<file path="src/rtl/mul_error_sweeper.sv">
// Exhaustive error sweeper: walks every WIDTH x WIDTH operand pair and scores the multiplier's response.
// Latency WIDTH+1 cycles per pair; no backpressure, and start is ignored until the sweep returns to idle.
module mul_error_sweeper #(
   parameter int WIDTH = 4
) (
   input  logic               clk,
   input  logic               rst_n,
   input  logic               start,
   output logic               busy,
   output logic               done,
   output logic [WIDTH-1:0]   mul_in1,
   output logic [WIDTH-1:0]   mul_in2,
   input  logic [2*WIDTH-1:0] mul_out,
   input  logic               mul_overflow,
   output logic [2*WIDTH:0]   err_count,
   output logic [2*WIDTH-1:0] max_err,
   output logic [4*WIDTH-1:0] sum_err,
   output logic [2*WIDTH:0]   ovf_count
);
   localparam int CW = (WIDTH > 1) ? $clog2(WIDTH) : 1;
   localparam int PW = 2 * WIDTH;

   typedef enum logic [1:0] {IDLE, REF, SAMPLE, DONE} state_t;
   state_t state, state_nxt;

   logic [CW-1:0] bit_idx;
   logic [PW-1:0] exact;
   logic [PW-1:0] abs_err;
   logic          last_pair;
   logic          ref_last;

   assign last_pair = (&mul_in1) & (&mul_in2);
   assign ref_last  = (bit_idx == CW'(WIDTH - 1));
   // Larger value is always the minuend, so the error never wraps.
   assign abs_err   = (exact >= mul_out) ? (exact - mul_out) : (mul_out - exact);

   always_ff @(posedge clk or negedge rst_n) begin
      if (!rst_n) begin
         state <= IDLE;
      end else begin
         state <= state_nxt;
      end
   end

   always_comb begin
      state_nxt = state;
      case (state)
         IDLE:    if (start) state_nxt = REF;
         REF:     if (ref_last) state_nxt = SAMPLE;
         SAMPLE:  state_nxt = last_pair ? DONE : REF;
         DONE:    state_nxt = IDLE;
         default: state_nxt = IDLE;
      endcase
   end

   always_comb begin
      busy = 1'b0;
      done = 1'b0;
      case (state)
         REF, SAMPLE: busy = 1'b1;
         DONE:        done = 1'b1;
         default:     ;
      endcase
   end

   always_ff @(posedge clk or negedge rst_n) begin
      if (!rst_n) begin
         mul_in1   <= '0;
         mul_in2   <= '0;
         err_count <= '0;
         max_err   <= '0;
         sum_err   <= '0;
         ovf_count <= '0;
         exact     <= '0;
         bit_idx   <= '0;
      end else begin
         case (state)
            IDLE: begin
               if (start) begin
                  mul_in1   <= '0;
                  mul_in2   <= '0;
                  err_count <= '0;
                  max_err   <= '0;
                  sum_err   <= '0;
                  ovf_count <= '0;
                  exact     <= '0;
                  bit_idx   <= '0;
               end
            end
            REF: begin
               // Shift-add: one multiplier bit of mul_in1 per cycle.
               if (mul_in1[bit_idx]) begin
                  exact <= exact + ({{WIDTH{1'b0}}, mul_in2} << bit_idx);
               end
               bit_idx <= bit_idx + CW'(1);
            end
            SAMPLE: begin
               if (abs_err != '0) err_count <= err_count + (PW + 1)'(1);
               sum_err <= sum_err + (4 * WIDTH)'(abs_err);
               if (abs_err > max_err) max_err <= abs_err;
               if (mul_overflow) ovf_count <= ovf_count + (PW + 1)'(1);
               exact   <= '0;
               bit_idx <= '0;
               if (!last_pair) begin
                  mul_in2 <= mul_in2 + WIDTH'(1);
                  if (&mul_in2) mul_in1 <= mul_in1 + WIDTH'(1);
               end
            end
            default: ;
         endcase
      end
   end

endmodule

</file>
<file path="config.mk">
export PLATFORM = ihp-sg13g2
export DESIGN_NAME = mul_error_sweeper
export DESIGN_NICKNAME = d
export VERILOG_FILES = /design/src/rtl/mul_error_sweeper.sv
export SDC_FILE = /design/constraint.sdc
export NUM_CORES = 1
export LEC_CHECK = 0
export ABC_CLOCK_PERIOD_IN_PS = 6500
export BUFFER_PORTS_ARGS = -buffer_cell sg13g2_buf_2
export CAP_MARGIN = 20
export CORE_MARGIN = 24
export CORE_UTILIZATION = 45
export CTS_CLUSTER_SIZE = 5
export DETAILED_ROUTE_END_ITERATION = 10
export PLACE_DENSITY = 0.67
export SLEW_MARGIN = 20
export SYNTH_ARGS = -nofsm -noshare
export SYNTH_HDL_FRONTEND = slang
export SYNTH_SLANG_ARGS = --single-unit
export TNS_END_PERCENT = 1
</file>
<file path="constraint.sdc">
create_clock -name clk -period 6.5 [get_ports clk]
set_clock_uncertainty 0.15 [all_clocks]
set_input_delay 0.975 -clock clk [delete_from_list [all_inputs] [get_ports clk]]
set_output_delay 0.975 -clock clk [all_outputs]
set_load 0.05 [all_outputs]
</file>
==> results of run 1 <==
-- cells in the final DEF, fill, tap and decap left out, types with 2 or more instances in the layout --
master    count
xor2_1       16
and2_1       14
nand2b_1     10
or3_1         4
or2_1        11
nand2_1      73
buf_8        16
nor4_1       12
mux2_1        6
a21o_1       22
and3_1        5
a21oi_1      47
nor2_1       65
o21ai_1      56
and4_1        2
nand4_1       8
nand3_1      32
inv_1        47
a22oi_1      13
dfrbpq_1     62
nor3_1       31
buf_2        63
nand3b_1      4
xnor2_1      22
a221oi_1     14
buf_1        32
or4_1         4
nor2b_1      12
-- logic make-up after synthesis --
group	after synthesis	share of synthesized area [%]
xor gates and xnor gates	38	6.50
muxes	7	1.73
and+or+nand+nor	289	29.5
AOI/OAI and AO/OA	153	18.5
buffers and inverters	87	7.91
DFF	62	35.8
-- worst paths after layout --
| check | end | cells after the start |
|---|---|---|
| max in group asynchronous | exact[6]$_DFFE_PN0P_ | 5 |
| worst min register to register | sum_err[15]$_DFFE_PN0P_ | 2 |
| min in group asynchronous | sum_err[11]$_DFFE_PN0P_ | 1 |
| worst max register to register | sum_err[15]$_DFFE_PN0P_ | 14 |
| worst min-delay path | sum_err[15]$_DFFE_PN0P_ | 2 |
| worst max-delay path | sum_err[15]$_DFFE_PN0P_ | 14 |
-- where the power goes --
| group | internal, mW | switching [mW] |
|---|---|---|
| sequential | 0.597 | 0.0560 |
| combinational | 0.109 | 0.242 |
| clock | 0.186 | 0.111 |
-- layer usage --
metal / GRT usage [%] / up-vias / share of wire [%]
Metal3: 12.3 / 119 / 46
Metal1: - / 2382 / -
Metal5: 0 / - / 0.11
Metal2: 16.7 / 2113 / 51
Metal4: 0.276 / 4 / 3.4
-- through the flow --
stage	instances	hold slack [ps]	power, mW	setup slack [ps]	utilization (%)
after global routing	708	199	1.37	1960	51.0
after global placement	689	168	1.00	2270	48.8
after CTS	708	182	1.31	2330	51.0
final	708	178	1.30	2250	51.0
after detailed placement	689	172	1.01	1990	48.8
after floorplan	636	172	0.909	2760	-
-- final cells by class --
type,instances,area (um2)
clock inverters,2,10.9
flip-flops and latches,62,3040
inverters,45,245
fillers,1109,8890
multi-input cells,487,4780
repair buffers,95,804
clock buffers,17,392
-- worst register-to-register path, stage by stage (launching register included) --
cell      delay, ps
dfrbpq_1        220
buf_1           150
nor2b_1         110
nor2_1          150
nand3_1         260
or3_1           300
a221oi_1        320
xor2_1          220
a221oi_1        460
a221oi_1        220
o21ai_1         270
a221oi_1        270
or4_1           330
or4_1           190
nand3_1          50
-- sequential cells by signal, indices dropped and copies added (netlist names) --
register and flops:
bit_idx 2, err_count 9, exact 8, max_err 8, mul_in1 4, mul_in2 4
ovf_count 9, state 2, sum_err 16
==> impl_metrics.env, run 1 <==
export IMPL_status="finished with violations"
export IMPL_violations="max-fanout violations"
export IMPL_final_antenna_net_count=0
export IMPL_first_pass_iters=4
export IMPL_crit_arrival_ps=4310
export IMPL_finish_instance_area_um2=9270
export IMPL_die_area_um2=34300
export IMPL_path_max_fanout=8
export IMPL_ys_warn_count=1
export IMPL_worstHoldStart="sum_err[15]$_DFFE_PN0P_"
export IMPL_path_clk_slew_ps=30
export IMPL_n_tap_cell=0
export IMPL_rows=35
export IMPL_cts_buffer_depth=2
export IMPL_vias=4618
export IMPL_gp_congestion=0.512
export IMPL_ys_ff_latch=62
export IMPL_crit_required_ps=6560
export IMPL_drv_cap=0
export IMPL_rsz0062_at_grt="false"
export IMPL_max_freq_ghz=0.235
export IMPL_synth_yosys_seq_area_share_pct=35.8
export IMPL_worst_slew_pin_slew_ps=535
export IMPL_nets=720
export IMPL_drt_total_wl_mm=18.1
export IMPL_yosysMostFrequentCell="nand2_1"
export IMPL_maxSlewHeadroom_pct=78.7
export IMPL_placed_cell_area_um2=8870
export IMPL_numCtsBuffers=17
export IMPL_synth_area_top_cells="dfrbpq_1, nand2_1, o21ai_1"
export IMPL_setup_viol=0
export IMPL_grt_pass1_wl_mm=28.7
export IMPL_syn_area_um2=8490
export IMPL_wl_metal2_mm=9.12
export IMPL_rrSetupSlack_ps=2720
export IMPL_antenna_cells=0
export IMPL_netlist_area_leader_share_pct=35.8
export IMPL_crit_type="input port to flop"
export IMPL_root_buffer="buf_4"
export IMPL_finalHoldViolCount=0
export IMPL_synthCells=636
export IMPL_fin_crit_sh_pct=65.3
export IMPL_post_cts_resized=0
export IMPL_critPathMostFrequentCell="a221oi_1"
export IMPL_initial_core_util_pct=46.7
export IMPL_synthesis_nets=648
export IMPL_hold_class="flop to flop"
export IMPL_power_density_nw_per_um2=140
export IMPL_fanout_violations=1
export IMPL_area_growth_pct=9.19
export IMPL_layout_drive_gt1_share_pct=11.7
export IMPL_end_kind="flop"
export IMPL_synth_common_cells="nand2_1, nor2_1, dfrbpq_1"
export IMPL_cts_sinks=62
export IMPL_path_delay_family="compound AO/OA/AOI/OAI gates"
export IMPL_ir_drop_v=0.00156
export IMPL_overflow=0
export IMPL_worst_path_max_delay_cell="a221oi_1"
export IMPL_syn_area_per_cell_um2=13.3
export IMPL_vias_per_cell=6.52
export IMPL_grt_start_max_net_pins=17
export IMPL_coreArea_um2=18200
export IMPL_dr_first_iter_drc_count=220
export IMPL_cts_htree_levels=4
export IMPL_synthDistinctLibCells=33
export IMPL_yosys_area_top_type="dfrbpq_1"
export IMPL_ios=64
export IMPL_die_w_um=185
export IMPL_die_h_um=185
export IMPL_route_metal3_wl_mm=8.30
export IMPL_wl_metal4_um=619
export IMPL_drc=0
export IMPL_critPathBufInv=1
export IMPL_p_leak_nw=592
export IMPL_track_usage_pct=7.19
export IMPL_synth_flop_cell="dfrbpq_1"
export IMPL_cts_setup_buffers=0
export IMPL_r2r_start="exact[5]$_DFFE_PN0P_"
export IMPL_grt_pass1_vias=4592
export IMPL_wl_per_cell_um=25.5
export IMPL_critPathMaxStageDelay_ps=460
export IMPL_cts_hold_buf=0
export IMPL_insertion_delay_ps=330
export IMPL_portBuffers=63
export IMPL_startpoint_type="input port"
export IMPL_antenna_found_initial=0
export IMPL_maxSlewViolCount=0
export IMPL_finalCriticalPeriod_ps=4250
export IMPL_critPathLaunch="mul_out[0]"
export IMPL_crit_path_cell_trace="buf_2 -> nor2b_1 -> nand2_1 -> a221oi_1 -> or3_1 -> a221oi_1 -> xor2_1 -> a221oi_1 -> a221oi_1 -> o21ai_1 -> a221oi_1 -> or4_1 -> or4_1 -> nand3_1"
export IMPL_setup_tns_ps=0
export IMPL_tritoncts="built"
export IMPL_dpl_hpwl_mm=14.4
Power figures use the tool's default switching activity.
==> run 2, diff against run 1 <==
--- a/config.mk
+++ b/config.mk
@@ -5,14 +5,15 @@
 export SDC_FILE = /design/constraint.sdc
 export NUM_CORES = 1
 export LEC_CHECK = 0
-export ABC_CLOCK_PERIOD_IN_PS = 6500
+export ABC_AREA = 1
+export ABC_CLOCK_PERIOD_IN_PS = 4400
 export BUFFER_PORTS_ARGS = -buffer_cell sg13g2_buf_2
 export CAP_MARGIN = 20
 export CORE_MARGIN = 24
 export CORE_UTILIZATION = 45
 export CTS_CLUSTER_SIZE = 5
 export DETAILED_ROUTE_END_ITERATION = 10
-export PLACE_DENSITY = 0.67
+export PLACE_DENSITY = 0.68
 export SLEW_MARGIN = 20
 export SYNTH_ARGS = -nofsm -noshare
 export SYNTH_HDL_FRONTEND = slang
==> constraint.sdc (replaced) <==
create_clock -name clk -period 4.4 [get_ports clk]
set_clock_uncertainty 0.15 [all_clocks]
set_input_delay 0.66 -clock clk [delete_from_list [all_inputs] [get_ports clk]]
set_output_delay 0.66 -clock clk [all_outputs]
set_load 0.05 [all_outputs]
==> impl_metrics.env, run 2 <==
export IMPL_path_clk_slew_ps=30
export IMPL_die_h_um=175
export IMPL_rrSetupSlack_ps=1700
export IMPL_hold_end="ovf_count[1]$_DFFE_PN0P_"
export IMPL_ir_drop_v=0.00278
export IMPL_worstHoldStart="ovf_count[1]$_DFFE_PN0P_"
export IMPL_wl_per_cell_um=22.2
export IMPL_drv_cap=0
export IMPL_final_antenna_net_count=0
export IMPL_internal_power_mw=1.33
export IMPL_numCtsBuffers=17
export IMPL_grt_start_max_net_pins=17
export IMPL_yosys_area_top_type="dfrbpq_1"
export IMPL_synthDistinctLibCells=31
export IMPL_ys_warn_count=1
export IMPL_pwr_share_comb_pct=27.1
export IMPL_setup_tns_ps=0
export IMPL_synth_area_top_cells="dfrbpq_1, nand2_1, o21ai_1"
export IMPL_syn_area_um2=7280
export IMPL_synthCells=566
export IMPL_die_area_um2=30700
export IMPL_synthesis_nets=578
export IMPL_cts_sinks=62
export IMPL_path_max_fanout=7
export IMPL_hold_class="flop to flop"
export IMPL_first_pass_iters=4
export IMPL_fin_crit_sh_pct=64.3
export IMPL_antenna_cells=0
export IMPL_initial_core_util_pct=45.9
export IMPL_grt_pass1_wl_mm=23.9
export IMPL_finalHoldViolCount=0
export IMPL_layout_common_cells="nand2_1, inv_1, buf_2"
export IMPL_regMostFlops="sum_err"
export IMPL_end_kind="flop"
export IMPL_cts_hold_buf=0
export IMPL_coreArea_um2=15900
export IMPL_ys_ff_latch=62
export IMPL_maxSlewViolCount=0
export IMPL_dpl_hpwl_mm=11.9
export IMPL_fanout_violations=1
export IMPL_grt_pass1_vias=3822
export IMPL_n_tap_cell=0
export IMPL_wl_metal2_mm=7.86
export IMPL_max_freq_ghz=0.353
export IMPL_p_switching_mw=0.575
export IMPL_layout_commonest_cell="nand2_1"
export IMPL_netlist_area_leader_share_pct=41.7
export IMPL_maxSlewHeadroom_pct=78.6
export IMPL_vias_per_cell=5.78
export IMPL_tritoncts="built"
export IMPL_cts_buffer_depth=2
export IMPL_status="finished with violations"
export IMPL_syn_area_per_cell_um2=12.9
export IMPL_rsz0062_at_grt="false"
export IMPL_overflow=0
export IMPL_drt_total_wl_mm=14.6
export IMPL_r2r_end="sum_err[12]$_DFFE_PN0P_"
export IMPL_ios=64
export IMPL_gp_congestion=0.511
export IMPL_violations="max-fanout violations"
export IMPL_worst_slew_pin_slew_ps=536
export IMPL_portBuffers=63
export IMPL_die_w_um=175
export IMPL_netSwitchingFraction_pct=30.2
export IMPL_synth_flop_cell="dfrbpq_1"
export IMPL_rows=33
export IMPL_largestRegisters="sum_err x16, err_count x9, ovf_count x9"
export IMPL_vias=3798
export IMPL_worst_slack_ps=1570
export IMPL_drc=0
export IMPL_wl_metal4_um=362
export IMPL_layout_drive_gt1_share_pct=20.4
export IMPL_power_density_nw_per_um2=229
export IMPL_dr_first_iter_drc_count=193
export IMPL_post_place_ws_ps=1250
export IMPL_pwr_share_clk_pct=23.0
export IMPL_root_buffer="buf_4"
export IMPL_largest_reg_flops=16
export IMPL_nets=669
export IMPL_synth_yosys_seq_area_share_pct=41.7
export IMPL_r2r_start="exact[5]$_DFFE_PN0P_"
export IMPL_p_leak_nw=511
export IMPL_synth_common_cells="nand2_1, inv_1, dfrbpq_1"
export IMPL_pwr_share_seq_pct=50.0
export IMPL_rr_worst_depth=24
export IMPL_whs_path_depth=2
export IMPL_crit_arrival_ps=2900
export IMPL_finalCriticalPeriod_ps=2830
export IMPL_startpoint_type="input port"
export IMPL_antenna_found_initial=0
export IMPL_post_cts_resized=0
export IMPL_cts_htree_levels=4
export IMPL_track_usage_pct=6.76
export IMPL_insertion_delay_ps=330
export IMPL_crit_required_ps=4470
export IMPL_cts_setup_buffers=0
export IMPL_setup_viol=0
export IMPL_route_metal3_wl_mm=6.37
export IMPL_yosysMostFrequentCell="nand2_1"
export IMPL_crit_type="input port to flop"
export IMPL_area_growth_pct=14.0
## run 2: power by group through the flow
stage	Clock [mW]	Sequential (mW)	Combinational [mW]
final	0.437	0.951	0.515
after global routing	0.474	0.961	0.561
after detailed placement	0	0.958	0.520
after floorplan	0	1.12	0.202
after global placement	0	0.956	0.513
after CTS	0.447	0.952	0.521
## run 2: critical path, stage by stage
cell	delay, ps
buf_2	70
xor2_1	160
nor2_2	90
nand2_2	40
nand2_2	60
nand2_2	60
nand2_2	100
buf_1	170
nor2b_2	70
a21oi_2	40
o21ai_1	70
xor2_1	200
nor2_1	90
nor2_2	80
nand3_1	130
nand2_2	50
nand3_1	130
nand2_2	60
nand3_1	170
nor2_2	140
nand2_2	90
nand2_2	50
nand2_2	50
nand2_2	40
nand2b_2	40
## run 2: cell families (layout without fill, tap and decap cells)
kind of cell / after synthesis / after routing / synth area share, %
xor+xnor: 11 / 11 / 2.19
simple gates: 275 / 275 / 32.5
flops: 62 / 62 / 41.7
compound gates: 114 / 114 / 14.7
buf+inv: 104 / 195 / 8.82
## run 2: per-layer routing
metal | vias to the layer above | GRT usage [%] | part of all wire, %
Metal1 | 2053 | - | -
Metal2 | 1668 | 17.5 | 54
Metal3 | 75 | 10.4 | 44
Metal4 | 2 | 0 | 2.5
Metal5 | - | 0 | 0.13
## run 2: area by class of cell
class,count,area [um2]
fill,942,7570
clock inverter,2,10.9
clock buffer,17,392
timing repair buffer,82,709
sequential,62,3040
inverter,94,546
multi-input combinational,400,3600
## run 2: worst max path at each step
stage	from	end	slack, ps	cells after the start
3_5_place_dp	mul_out[3]	sum_err[12]$_DFFE_PN0P_	1250	25
2_1_floorplan	mul_out[3]	sum_err[12]$_DFFE_PN0P_	1660	24
4_1_cts	mul_out[3]	sum_err[12]$_DFFE_PN0P_	1600	25
5_1_grt	mul_out[5]	sum_err[12]$_DFFE_PN0P_	1320	26
6_report	mul_out[3]	sum_err[12]$_DFFE_PN0P_	1570	25
3_3_place_gp	mul_out[5]	sum_err[12]$_DFFE_PN0P_	1360	24
## run 2: through the flow
step                      instance area [um2]  util [%]  total power [mW]  cells  hold WS [ps]
after floorplan                          7280         -              1.32    566           150
after global placement                   7890      49.8              1.47    638           147
after detailed placement                 7890      49.8              1.48    638           144
after CTS                                8300      52.3              1.92    657           153
after global routing                     8300      52.3              2.00    657           189
final                                    8300      52.3              1.90    657           157
